`config.mk`:
```
export PLATFORM = asap7
export DESIGN_NAME = ghost_motion_unit
export DESIGN_NICKNAME = d
export VERILOG_FILES = /design/src/rtl/ghost_motion_unit.sv
export SDC_FILE = /design/constraint.sdc
export NUM_CORES = 1
export LEC_CHECK = 0
export BUFFER_PORTS_ARGS = -buffer_cell BUFx4_ASAP7_75t_R
export CAP_MARGIN = 20
export CORE_AREA = 1 1 27.7 27.9
export CORNER = BC
export CTS_CLUSTER_DIAMETER = 10
export DETAILED_ROUTE_END_ITERATION = 10
export DIE_AREA = 0 0 28.7 28.9
export PLACE_DENSITY = 0.56
export SLEW_MARGIN = 25
export SYNTH_ARGS = -nofsm -noshare
export SYNTH_HDL_FRONTEND = slang
export SYNTH_SLANG_ARGS = --single-unit
```
`constraint.sdc`:
```
# times in ps, capacitances in fF
create_clock -name clk -period 1230 [get_ports clk]
set_input_delay 123 -clock clk [delete_from_list [all_inputs] [get_ports clk]]
set_output_delay 123 -clock clk [all_outputs]
set_load 5 [all_outputs]
```
`src/rtl/ghost_motion_unit.sv`:
```
// Paces a ghost's movement: samples the control block's proposal on each step tick,
// validates it against the grid and walls, commits or rejects it, and handles capture of Pac-Man.
module ghost_motion_unit #(
  parameter int         STEP_DIV  = 2500000,
  parameter int         TILE      = 20,
  parameter int         COLS      = 32,
  parameter int         ROWS      = 24,
  parameter int         X_MAX     = 620,
  parameter int         Y_MAX     = 460,
  parameter int         HOME_X    = 320,
  parameter int         HOME_Y    = 240,
  parameter int         HOME_HOLD = 8,
  parameter int         WIDTH     = 640,
  parameter int         HEIGHT    = 480,
  parameter logic [1:0] DIR_UP    = 2'd0
) (
  input  logic                      clk,
  input  logic                      reset,
  input  logic                      freeze,
  input  logic [$clog2(WIDTH)-1:0]  next_x,
  input  logic [$clog2(HEIGHT)-1:0] next_y,
  input  logic [1:0]                next_dir,
  input  logic [ROWS*COLS-1:0]      tilemap_walls,
  input  logic [$clog2(WIDTH)-1:0]  pac_x,
  input  logic [$clog2(HEIGHT)-1:0] pac_y,
  output logic [$clog2(WIDTH)-1:0]  x,
  output logic [$clog2(HEIGHT)-1:0] y,
  output logic [1:0]                dir,
  output logic                      step_pulse,
  output logic                      blocked,
  output logic                      caught,
  output logic                      at_home
);

  localparam int XW = $clog2(WIDTH);
  localparam int YW = $clog2(HEIGHT);
  localparam int TW = $clog2(STEP_DIV);
  localparam int HW = $clog2(HOME_HOLD + 1);
  localparam int IW = $clog2(ROWS * COLS);

  typedef enum logic [1:0] {RUN, CHECK, HOME_WAIT} state_t;

  state_t          state;
  logic [TW-1:0]   tcnt;
  logic [HW-1:0]   home_cnt;
  logic [XW-1:0]   reg_x, reg_col;
  logic [YW-1:0]   reg_y, reg_row;
  logic [1:0]      reg_dir;

  logic            tick, match, reject, wall_hit, in_grid;
  logic [XW-1:0]   x_rem;
  logic [YW-1:0]   y_rem;
  logic [IW-1:0]   wall_idx;

  assign tick  = (tcnt == TW'(STEP_DIV - 1)) && !freeze;
  assign match = (x == pac_x) && (y == pac_y);

  // Tile alignment is checked via the remainder left after the constant divide.
  assign x_rem    = reg_x - XW'(32'(reg_col) * TILE);
  assign y_rem    = reg_y - YW'(32'(reg_row) * TILE);
  assign in_grid  = (32'(reg_row) < ROWS) && (32'(reg_col) < COLS);
  assign wall_idx = IW'(32'(reg_row) * COLS + 32'(reg_col));
  assign wall_hit = in_grid && tilemap_walls[wall_idx];
  assign reject   = (32'(reg_x) > X_MAX) || (32'(reg_y) > Y_MAX) ||
                    (x_rem != '0) || (y_rem != '0) || wall_hit;

  always_ff @(posedge clk) begin
    if (!reset) begin
      state      <= RUN;
      tcnt       <= '0;
      home_cnt   <= '0;
      x          <= XW'(HOME_X);
      y          <= YW'(HOME_Y);
      dir        <= DIR_UP;
      reg_x      <= '0;
      reg_y      <= '0;
      reg_col    <= '0;
      reg_row    <= '0;
      reg_dir    <= '0;
      step_pulse <= 1'b0;
      blocked    <= 1'b0;
      caught     <= 1'b0;
      at_home    <= 1'b0;
    end else begin
      step_pulse <= 1'b0;
      blocked    <= 1'b0;
      caught     <= 1'b0;

      // The timer holds during CHECK so each step spends exactly STEP_DIV RUN cycles.
      if (state != CHECK && !freeze)
        tcnt <= (tcnt == TW'(STEP_DIV - 1)) ? '0 : tcnt + 1'b1;

      case (state)
        RUN: begin
          if (match && !freeze) begin
            state    <= HOME_WAIT;
            caught   <= 1'b1;
            at_home  <= 1'b1;
            x        <= XW'(HOME_X);
            y        <= YW'(HOME_Y);
            dir      <= DIR_UP;
            home_cnt <= '0;
          end else if (tick) begin
            reg_x   <= next_x;
            reg_y   <= next_y;
            reg_dir <= next_dir;
            reg_col <= XW'(32'(next_x) / TILE);
            reg_row <= YW'(32'(next_y) / TILE);
            state   <= CHECK;
          end
        end
        CHECK: begin
          if (reject) begin
            blocked <= 1'b1;
          end else begin
            x          <= reg_x;
            y          <= reg_y;
            dir        <= reg_dir;
            step_pulse <= 1'b1;
          end
          state <= RUN;
        end
        HOME_WAIT: begin
          x <= XW'(HOME_X);
          y <= YW'(HOME_Y);
          if (tick) begin
            if (home_cnt == HW'(HOME_HOLD - 1)) begin
              state    <= RUN;
              at_home  <= 1'b0;
              dir      <= DIR_UP;
              home_cnt <= '0;
            end else begin
              home_cnt <= home_cnt + 1'b1;
            end
          end
        end
        default: state <= RUN;
      endcase
    end
  end

endmodule
```
; Word level (Yosys, flattened, before mapping)
; Index checks and enable logic that the tools add are counted.
[totals]
out_inout_bits = 25
in_bits = 811
regBits = 93
elab_cells = 94
[op_classes]
n_mul = 2
order_cmp = 5
muxes = 28
n_div = 2
add_sub_neg = 5
n_reduce_logical = 24
n_eq_ne = 12
n_bitwise = 1
[op_table]
columns = cell, count
row1 = "divider 10 x 5 -> 32 bit, second input constant", 1
row2 = "divider 9 x 5 -> 32 bit, second input constant", 1
row3 = case mux 10 bit (3 select lines), 1
row4 = case mux 9 bit (3 select lines), 1
row5 = "adder 22 x 1 -> 22 bit, second input constant", 1
row6 = "equality test 22 bit, second input constant", 1
row7 = 2-to-1 mux 22 bit, 1
row8 = 2-to-1 mux 10 bit, 2
row9 = 2-to-1 mux 9 bit, 2
row10 = 2-to-1 mux 2 bit, 6
row11 = 2-to-1 mux 4 bit, 3
row12 = AND reduction 3 bit, 4
row13 = "less-than comparator 10 x 11 -> 1 bit, second input constant", 1
row14 = adder 10 bit, 1
row15 = binary-select mux 1 bit (select 10 bit), 1
row16 = equality test 10 bit, 1
row17 = "greater-than comparator 10 bit, second input constant", 1
row18 = "less-than comparator 10 x 6 -> 1 bit, second input constant", 1
row19 = "multiplier 10 x 3 -> 8 bit, second input constant", 1
row20 = nonzero test 10 bit, 1
row21 = subtractor 10 bit, 1
row22 = equality test 9 bit, 1
row23 = "greater-than comparator 9 bit, second input constant", 1
row24 = "less-than comparator 9 x 5 -> 1 bit, second input constant", 1
row25 = 25 further kinds, 43

; Longest topological paths before layout
; Gate-level depths: netlist of run 1.
[logic_depth]
word_depth = 8
mapped_depth = 22
mapped_depth_nobuf = 17

; Least setup slack after synthesis of run 1
; Ideal clock, no wire load.
[synth_timing]
kind = register to register
startpoint = reg reg_col[0]
endpoint = reg x[5]
setup_time_ps = 15.1
stages_incl_launch_ff = 19
t_arrival_ps = 475.2
t_required_ps = 1214.9
setup_slack_ps = 739.7
path_buffers = 4
synth_period_minus_slack_ps = 490.3
path_cell_list = DFFHQNx1 > BUFx2 > BUFx2 > BUFx2 > OR2x2 > FAx1 > MAJx2 > INVx1 > FAx1 > MAJx2 > MAJx2 > XNOR2x2 > OR5x1 > NAND2x1 > AND5x1 > OA31x2 > BUFx3 > AND4x1 > OA21x2
[synth_via]
elab_chain_cells = 8
word_cells_on_any_way = 14
cone_classes = add/sub (2) / mul (1) / order compare (1) / eq/ne (1) / mux (2) / reduce/logical (7)
[synth_lines]
columns = item, line
row1 = from (decl), 46  ; logic [XW-1:0] reg_x, reg_col;
row2 = from (signal assigned), 107  ; reg_col <= XW'(32'(next_x) / TILE);
row3 = multiplier 10 x 3 -> 8 bit, 59  ; assign x_rem = reg_x - XW'(32'(reg_col) * TILE);
row4 = subtractor 10 bit, 59
row5 = nonzero test 10 bit, 65  ; (x_rem != '0) || (y_rem != '0) || wall_hit;
row6 = logical OR 1 bit, 64  ; assign reject = (32'(reg_x) > X_MAX) || (32'(reg_y) > Y_MAX) ||
row7 = logical OR 1 bit, 65
row8 = logical OR 1 bit (*), 65
row9 = inequality test 2 bit (no source line) (*), n/a
row10 = AND reduction 3 bit (no source line) (*), n/a
row11 = to (signal assigned), 72  ; x <= XW'(HOME_X);
row12 = to (signal assigned), 99  ; x <= XW'(HOME_X);
row13 = to (signal assigned), 116  ; x <= reg_x;
row14 = to (decl), 26  ; output logic [$clog2(WIDTH)-1:0] x,
; Every way passes the cells marked *; elsewhere a longest branch is shown, timed or not. The select of a mux whose other input is x is not followed.
; A chain may end at the register's enable or synchronous reset.

; Final worst setup path of run 1
[layout_timing]
startpoint = reg reg_col[0]
endpoint = reg y[6]
[layout_via]
elab_chain_cells = 8
word_cells_on_any_way = 14
cone_classes = add/sub (2) / mul (1) / order compare (1) / eq/ne (1) / mux (2) / reduce/logical (7)
[layout_lines]
columns = item, line
row1 = multiplier 10 x 3 -> 8 bit, 59
row2 = subtractor 10 bit, 59
row3 = nonzero test 10 bit, 65
row4 = logical OR 1 bit, 64
row5 = logical OR 1 bit, 65
row6 = logical OR 1 bit (*), 65
row7 = inequality test 2 bit (no source line) (*), n/a
row8 = AND reduction 3 bit (no source line) (*), n/a
row9 = to (signal assigned), 73  ; y <= YW'(HOME_Y);
row10 = to (signal assigned), 100  ; y <= YW'(HOME_Y);
row11 = to (signal assigned), 117  ; y <= reg_y;
row12 = to (decl), 27  ; output logic [$clog2(HEIGHT)-1:0] y,
; Marks and branches as above.

==> impl_metrics.json, run 1 <==
{
  "outcome": "finished clean",
  "post-cts-setup-buffers": 0,
  "cts_sinks": 85,
  "worstSkewPairLatency_ps": 43,
  "cap_violations": 0,
  "clk_pin_slew_worst_paths_ps": 14,
  "overflow": 0,
  "portBuffers": 835,
  "die_w_um": 28.7,
  "power_density_nw_per_um2": 1290,
  "vias": 22600,
  "synthDistinctLibCells": 42,
  "seq_area_frac_synth": 0.122,
  "ant_nets": 0,
  "synthAdderAreaFrac": 0.0139,
  "synthSimpleGateAreaFrac": 0.355,
  "reg2reg_depth": 14,
  "core_area_um2": 712,
  "synth.cell_area_um2": 203,
  "tightest_slew_ps": 208,
  "cts-root-buf": "BUFx8",
  "clockBufferDepth": 2,
  "syn_area_per_cell_um2": 0.104,
  "drv_slew": 0,
  "relSlewSlack": 0.351,
  "rsz0062_at_grt": "no",
  "hold_class": "reg -> reg",
  "min_from": "home_cnt[3]",
  "grt_pass1_vias": 21100,
  "num_antenna_cells": 0,
  "initial_core_util": 0.285,
  "syn_nets": 2775,
  "tns_ps": 0,
  "grt_usage": 0.138,
  "post-route-util": 0.407,
  "grt_max_degree": 177,
  "layout_setup_ws_ps": 586,
  "cp_max_fo": 81,
  "finalPower_mw": 0.373,
  "critPathCaptureType": "register",
  "row_count": 99,
  "hold_viol": 0,
  "hpwl_um": 8240,
  "syn_inst": 1956,
  "pre_cts_ws_ps": 628,
  "io_pins": 836,
  "cp.arrival_ps": 676,
  "synth_flop_cell": "DFFHQNx1",
  "hold_buffers": 0,
  "synth-async-reset-ratio": 0,
  "synth_seq_cells": 85,
  "cp.required_ps": 1261,
  "wl_um": 10100,
  "synthXorXnorAreaFrac": 0.0285,
  "rr_startpoint": "reg_col[0]",
  "fmax_ghz": 1.55,
  "r2r-end": "y[6]",
  "drc": 0,
  "filler_cell_count": 3827,
  "rrSetupSlack_ps": 586,
  "skew_ps": 3.20,
  "wire_per_inst_um": 3.48,
  "min_path_cells": 2,
  "synth_comb_area_leader": "compound AO/OA/AOI/OAI gates",
  "grt_pass1_wl_um": 13800,
  "cts_resized": 0,
  "die_area_um2": 829,
  "fin_crit_ps": 644,
  "leakagePower_nw": 218,
  "critPathKind": "reg -> reg",
  "die_y_um": 28.9,
  "drt_iter0_markers": 681,
  "synth_compound_area_frac": 0.380,
  "drive_above_1_share": 0.603,
  "gp_congestion": 0.605,
  "whs_ps": 41.7,
  "numCtsBuffers": 9,
  "viasPerCell": 7.82,
  "hold_end": "home_cnt[3]",
  "nets": 3461,
  "cts_tree": "done",
  "setup_violations": 0,
  "ys_warn_count": 1,
  "vdd_drop_max_v": 0.000632,
  "first_pass_iters": 4,
  "area_growth_pct": 42.8,
  "min_period_over_period": 0.524,
  "start_kind": "register",
  "h-tree-depth": 3
}
==> layout by cell type (no fill, tap or decap), drive strengths merged, types with 4 or more instances in the layout <==
master  instances
AND2          254
AND3           51
AND4           26
AND5           13
AO21          261
AO22           98
AO221          19
AO33            6
AOI21          13
AOI211          6
BUF           868
DFFHQN         85
FA              8
INV           154
MAJ             9
NAND2         133
NOR2           22
NOR3           12
OA21           41
OA211         213
OA33           13
OAI21          14
OAI22           4
OR2           135
OR3            53
OR4            81
OR5             8
XNOR2          25
XOR2           11
==> Yosys cell counts, types with 4 or more instances <==
master / count / share of area
INVx1: 148 / 0.032
MAJx2: 9 / 0.0058
XOR2x2: 11 / 0.0087
XNOR2x2: 25 / 0.020
AO22x1: 98 / 0.063
OAI22x1: 4 / 0.0029
OA21x2: 41 / 0.021
DFFHQNx1: 85 / 0.12
OA33x2: 13 / 0.0093
OR5x1: 8 / 0.0046
AOI211x1: 6 / 0.0052
AO33x2: 6 / 0.0043
NOR2x1: 21 / 0.0091
AOI21x1: 13 / 0.0075
NAND2x1: 133 / 0.057
AND3x1: 51 / 0.022
AND5x1: 13 / 0.0075
OR2x2: 135 / 0.058
NOR3x1: 12 / 0.0095
OR3x1: 53 / 0.023
OAI21x1: 14 / 0.0081
BUFx2: 168 / 0.060
BUFx3: 9 / 0.0039
AND4x1: 26 / 0.013
OR4x1: 81 / 0.041
FAx1: 8 / 0.0081
OA211x2: 213 / 0.12
AND2x2: 254 / 0.11
AO21x1: 261 / 0.11
AO221x1: 19 / 0.014
==> final cells by class <==
| cell class | count | area [um^2] | area share |
|---|---|---|---|
| Clock buffer | 12 | 2.68 | 0.00926 |
| Clock inverter | 4 | 0.379 | 0.00131 |
| Inverter | 150 | 6.62 | 0.0229 |
| Multi-Input combinational cell | 1540 | 158 | 0.545 |
| Sequential cell | 85 | 24.8 | 0.0857 |
| Tap cell | 248 | 7.23 | 0.0250 |
| Timing Repair Buffer | 856 | 90.0 | 0.311 |
==> worst max-delay path by stage <==
stage | from | endpoint | slack (ps)
after global placement | reg_col[2] | y[1] | 640
final | reg_col[0] | y[6] | 586
after CTS | reg_col[2] | y[0] | 630
after detailed placement | reg_col[2] | y[1] | 628
after global routing | reg_col[0] | y[6] | 574
after floorplan | reg_col[0] | x[5] | 740
==> power breakdown <==
part	switching (mW)	internal (mW)	total, mW
Sequential	0.000247	0.104	0.105
Combinational	0.0436	0.120	0.164
Clock	0.0426	0.0625	0.105
==> per-layer routing <==
| layer | up-vias | wire [um] | GRT usage |
|---|---|---|---|
| M7 | - | 0 | 0 |
| M6 | 0 | 1 | 0 |
| M5 | 4 | 1160 | 0.0900 |
| M4 | 601 | 1340 | 0.0752 |
| M3 | 1914 | 4100 | 0.241 |
| M2 | 11700 | 3460 | 0.283 |
| M1 | 8432 | - | - |
==> stage by stage <==
step	cells	cell area (um^2)
2_1_floorplan	1956	203
3_3_place_gp	2866	283
3_5_place_dp	2866	283
4_1_cts	2882	286
5_1_grt	2895	290
6_report	2895	290
==> flip-flops by register name, summed over array words and instances, names as in the netlist <==
register	count
at_home	1
blocked	1
caught	1
dir	2
home_cnt	4
reg_col	6
reg_dir	2
reg_row	5
reg_x	10
reg_y	9
state	2
step_pulse	1
tcnt	22
x	10
y	9
==> critical path: stages (launching register included) <==
cell	delay, ps
DFFHQNx3	82
INVx3	64
BUFx6f	39
BUFx16f	22
BUFx16f	37
AO21x1	34
AO22x1	21
OR4x1	27
AND3x1	14
OR4x1	28
AND4x1	16
AOI211x1	19
OA31x2	61
NOR2x2	42
AOI21x1	13
==> logic make-up after synthesis <==
family,count (synthesis)
AND/OR/NAND/NOR,788
adder cells (fa/ha/maj),17
flip-flops,85
XOR/XNOR,36
buffers and inverters,331
AO/OA/AOI/OAI,699
Power figures use the tool's default switching activity.
==> run 2: changes to the inputs <==
==> constraint.sdc (replaced) <==
# times in ps, capacitances in fF
create_clock -name clk -period 663 [get_ports clk]
set_input_delay 66.3 -clock clk [delete_from_list [all_inputs] [get_ports clk]]
set_output_delay 66.3 -clock clk [all_outputs]
set_load 5 [all_outputs]
==> run 2 against run 1 <==
  * Cell count about the same
  * Sequential cell count unchanged
  * Critical endpoint is now x[0]
  * Critical path depth shrank 2
  * Largest cell class unchanged
  * Via count is 0.25% lower
  * The run now ends with slew limit unresolved
  * Power grew 85%
  * Die area did not move
==> impl_metrics.json, run 2 (synthesis gave the netlist of run 1 again) <==
{
  "nets": 3459,
  "violations": "slew limit",
  "leakagePower_nw": 213,
  "rrSetupSlack_ps": 37,
  "rsz0062_at_grt": "no",
  "cts_tree": "done",
  "setup_violations": 0,
  "start_kind": "register",
  "hold_end": "home_cnt[3]",
  "pre_cts_ws_ps": 86.3,
  "vias": 22600,
  "cp_max_fo": 119,
  "post-cts-setup-buffers": 0,
  "hold_class": "reg -> reg",
  "initial_core_util": 0.285,
  "cts_sinks": 85,
  "top_register": "tcnt",
  "die_w_um": 28.7,
  "die_area_um2": 829,
  "drc": 0,
  "final_common_cell": "BUFx4",
  "cp.arrival_ps": 666,
  "overflow": 0,
  "cap_violations": 0,
  "hold_buffers": 0,
  "min_from": "home_cnt[3]",
  "reg2reg_depth": 12,
  "numCtsBuffers": 9,
  "drive_above_1_share": 0.602,
  "ant_nets": 0,
  "tns_ps": 0,
  "die_y_um": 28.9,
  "critPathCaptureType": "register",
  "hold_viol": 0,
  "relSlewSlack": -0.0220,
  "min_period_over_period": 0.944,
  "wl_um": 10200,
  "io_pins": 836,
  "vdd_drop_max_v": 0.00176,
  "hpwl_um": 8400,
  "power_density_nw_per_um2": 2410,
  "post-route-util": 0.404,
  "row_count": 99,
  "min_path_cells": 2,
  "grt_pass1_vias": 21200,
  "cts-root-buf": "BUFx8",
  "gp_congestion": 0.607,
  "outcome": "finished with violations",
  "grt_max_degree": 142,
  "grt_usage": 0.140,
  "skew_ps": 3.66,
  "wire_per_inst_um": 3.51,
  "area_growth_pct": 41.7,
  "grt_pass1_wl_um": 14000,
  "largest_register_ffs": 22,
  "fin_crit_ps": 626,
  "layout_common_cells": "BUFx4, AO21x1, AND2x2",
  "worstSkewPairLatency_ps": 43,
  "critPathKind": "reg -> reg",
  "clk_pin_slew_worst_paths_ps": 15,
  "finalPower_mw": 0.692,
  "portBuffers": 835,
  "tightest_slew_ps": 327,
  "r2r-end": "x[0]",
  "rr_startpoint": "reg_col[0]",
  "top_regs": "tcnt x22, reg_x x10, x x10",
  "viasPerCell": 7.80,
  "layout_setup_ws_ps": 36.8,
  "clockBufferDepth": 2,
  "drv_slew": 22,
  "first_pass_iters": 4,
  "core_area_um2": 712,
  "drt_iter0_markers": 517,
  "cp.required_ps": 703,
  "fmax_ghz": 1.60,
  "cts_resized": 0,
  "h-tree-depth": 3,
  "num_antenna_cells": 0
}
-- run 2: cell types whose count changed in the layout (fill, tap and decap cells not counted), sizes merged --
cell  before  now
INV      154  152
-- run 2: worst max path at each step --
stage                      end        from
after floorplan           x[5]  reg_col[0]
after global placement    y[1]  reg_col[0]
after detailed placement  y[1]  reg_col[0]
after CTS                 x[0]  reg_col[0]
after global routing      y[7]  reg_col[0]
final                     x[0]  reg_col[0]
-- run 2: where the power goes --
group / internal (mW) / switching [mW] / total [mW]
logic: 0.222 / 0.0812 / 0.304
registers: 0.193 / 0.000469 / 0.194
clock network: 0.119 / 0.0754 / 0.195
-- run 2: metrics by stage --
stage	std cells	cell area [um^2]	hold WS, ps
5_1_grt	2893	287	43.8
3_3_place_gp	2874	283	40.9
2_1_floorplan	1956	203	39.4
4_1_cts	2890	286	42.1
3_5_place_dp	2874	283	41.6
6_report	2893	287	42.0
-- run 2: critical path, stage by stage (launching register included) --
cell	delay, ps
DFFHQNx3	81
INVx3	51
BUFx6f	36
AO21x1	54
AO22x1	21
OR4x1	27
AO33x2	30
OR3x1	24
OAI22x1	12
OA211x2	26
OA31x2	57
NOR2x2	41
AND3x1	22
-- run 2: final cells by class --
class                           instances  area [um^2]
Tap cell                              248         7.23
Sequential cell                        85         24.8
Timing Repair Buffer                  854         87.8
Fill cell                            3872          424
Inverter                              150         6.62
Multi-Input combinational cell       1540          158
Clock inverter                          2        0.190
Clock buffer                           14         2.87
-- run 2: layer usage --
metal,part of all wire,GRT usage,up-vias,routed length [um]
M4,0.13,0.0725,575,1310
M7,0,0,-,0
M6,0.0013,0.00170,8,13
M2,0.35,0.289,11800,3510
M1,-,-,8429,-
M5,0.11,0.0855,12,1110
M3,0.42,0.249,1769,4220
==> run 3: changes to the inputs <==
==> config.mk (replaced) <==
export PLATFORM = asap7
export DESIGN_NAME = ghost_motion_unit
export DESIGN_NICKNAME = d
export VERILOG_FILES = /design/src/rtl/ghost_motion_unit.sv
export SDC_FILE = /design/constraint.sdc
export NUM_CORES = 1
export LEC_CHECK = 0
export CAP_MARGIN = 20
export CORE_AREA = 1 1 27.6 27.8
export CORNER = BC
export CTS_CLUSTER_DIAMETER = 10
export DETAILED_ROUTE_END_ITERATION = 10
export DIE_AREA = 0 0 28.6 28.8
export DONT_BUFFER_PORTS = 1
export PLACE_DENSITY = 0.46
export SKIP_CTS_REPAIR_TIMING = 1
export SLEW_MARGIN = 25
export SYNTH_ARGS = -nofsm -noshare
export SYNTH_HDL_FRONTEND = slang
export SYNTH_SLANG_ARGS = --single-unit
==> constraint.sdc (replaced) <==
# times in ps, capacitances in fF
create_clock -name clk -period 663 [get_ports clk]
set_input_delay 33.15 -clock clk [delete_from_list [all_inputs] [get_ports clk]]
set_output_delay 33.15 -clock clk [all_outputs]
set_load 5 [all_outputs]
==> run 3 against run 2 <==
  * The flow now finishes without violations
  * Non-clock buffer count fell by 811
  * Combinational power fell by 59%
  * Via count down 15%
  * Sequential cell count unchanged
  * Critical path type unchanged
==> impl_metrics.json, run 3 (synthesis gave the netlist of run 1 again) <==
{
  "fin_area_um2": 204,
  "place_area_um2": 198,
  "cp_max_fo": 36,
  "die_area_um2": 824,
  "ant_nets": 0,
  "finalPower_mw": 0.515,
  "fin_crit_ps": 552,
  "row_count": 98,
  "cap_violations": 0,
  "largest_register_ffs": 22,
  "r2r-end": "x[0]",
  "grt_pass1_wl_um": 11900,
  "cp.arrival_ps": 592,
  "vdd_drop_max_v": 0.00139,
  "top_register": "tcnt",
  "grt_usage": 0.121,
  "rsz0062_at_grt": "no",
  "top_regs": "tcnt x22, reg_x x10, x x10",
  "viasPerCell": 9.27,
  "final_common_cell": "AO21x1",
  "wl_m2_um": 3190,
  "setup_violations": 0,
  "skew_ps": 4.15,
  "core_area_um2": 703,
  "reg2reg_depth": 14,
  "layout_common_cells": "AO21x1, AND2x2, OA211x2",
  "die_w_um": 28.6,
  "h-tree-depth": 3,
  "power_density_nw_per_um2": 2520,
  "rrSetupSlack_ps": 111,
  "hpwl_um": 7300,
  "vias": 19300,
  "cp.required_ps": 703,
  "cts_sinks": 85,
  "fmax_ghz": 1.81,
  "min_period_over_period": 0.832,
  "dr_wl_m3_um": 3830,
  "tightest_slew_ps": 220,
  "m4_length_um": 1150,
  "initial_core_util": 0.288,
  "leakagePower_nw": 149,
  "outcome": "finished clean",
  "die_y_um": 28.8,
  "crit_path_frequent_cell": "AND3x1",
  "clockBufferDepth": 2,
  "cts-root-buf": "BUFx8",
  "drc": 0,
  "wire_per_inst_um": 4.30,
  "nets": 2648,
  "relSlewSlack": 0.314,
  "clk_pin_slew_worst_paths_ps": 15,
  "crit_chain": "BUFx6f, INVx2, AND2x2, BUFx16f, BUFx16f, AO22x1, OR4x1, AND3x1, OR4x1, AND3x1, AOI211x1, OA31x2, NOR2x2, AND3x1",
  "min_from": "next_y[8]",
  "rr_startpoint": "reg_col[2]",
  "drv_slew": 0,
  "critPathCaptureType": "register",
  "area_growth_pct": 0.661,
  "min_path_cells": 2,
  "worstSkewPairLatency_ps": 44,
  "cpMaxStageDelayCell": "DFFHQNx1",
  "slowest_delay_ps": 74,
  "gp_congestion": 0.605,
  "overflow": 0,
  "io_pins": 836,
  "num_antenna_cells": 0,
  "numCtsBuffers": 9,
  "wl_um": 8940,
  "grt_pass1_vias": 17500,
  "first_pass_iters": 4,
  "critPathKind": "reg -> reg",
  "start_kind": "register",
  "hold_viol": 0,
  "portBuffers": 0,
  "grt_max_degree": 119,
  "filler_cell_count": 3381,
  "tns_ps": 0,
  "drt_iter0_markers": 586,
  "hold_class": "in -> reg",
  "cts_tree": "done",
  "hold_end": "reg_row[4]",
  "drive_above_1_share": 0.426
}
==> run 3: changes by cell type in the layout (fill, tap and decap cells not counted), sizes merged <==
cell and change:
BUF -811
==> run 3: through the flow <==
step	util	hold slack, ps	worst slack [ps]	instances
after CTS	0.286	-3.65	117	2055
after global placement	0.282	41.3	126	2039
after floorplan	-	39.4	173	1956
after global routing	0.290	6.89	100	2080
final	0.290	9.90	111	2080
after detailed placement	0.282	40.9	115	2039
==> run 3: how the worst max path moves through the flow <==
stage / from / to / slack (ps)
after CTS: reg_col[2] / x[0] / 117
final: reg_col[2] / x[0] / 111
after global placement: reg_col[2] / x[1] / 126
after detailed placement: reg_col[2] / x[1] / 115
after floorplan: reg_col[0] / x[5] / 173
after global routing: reg_col[2] / x[6] / 100
==> run 3: final cells by class <==
type	instances	area (um^2)	area share
multi-input combinational	1540	158	0.773
sequential	85	24.8	0.122
tap	246	7.17	0.0351
inverter	150	6.62	0.0324
timing repair buffer	43	4.68	0.0229
clock buffer	14	2.87	0.0141
clock inverter	2	0.190	0.000928
==> run 3: power breakdown <==
group          internal [mW]  switching [mW]  total [mW]
registers              0.194        0.000444       0.194
clock network          0.119          0.0752       0.194
logic                 0.0797          0.0466       0.126
==> run 3: worst max-delay path, delay by kind of cell (launching register included) <==
| kind | cells | cell delay [ps] |
|---|---|---|
| flip-flops | 1 | 74 |
| AO/OA/AOI/OAI | 3 | 102 |
| buffers and inverters | 4 | 112 |
| AND/OR/NAND/NOR | 7 | 190 |
==> run 3: routing by layer <==
layer  share of wire  GRT usage  vias to the layer above
M1                 -          -                     6806
M2              0.36      0.252                    10100
M3              0.43      0.223                     1821
M4              0.13     0.0629                      539
M5             0.085     0.0571                        2
M6           0.00022   0.000298                        0
M7                 0          0                        -
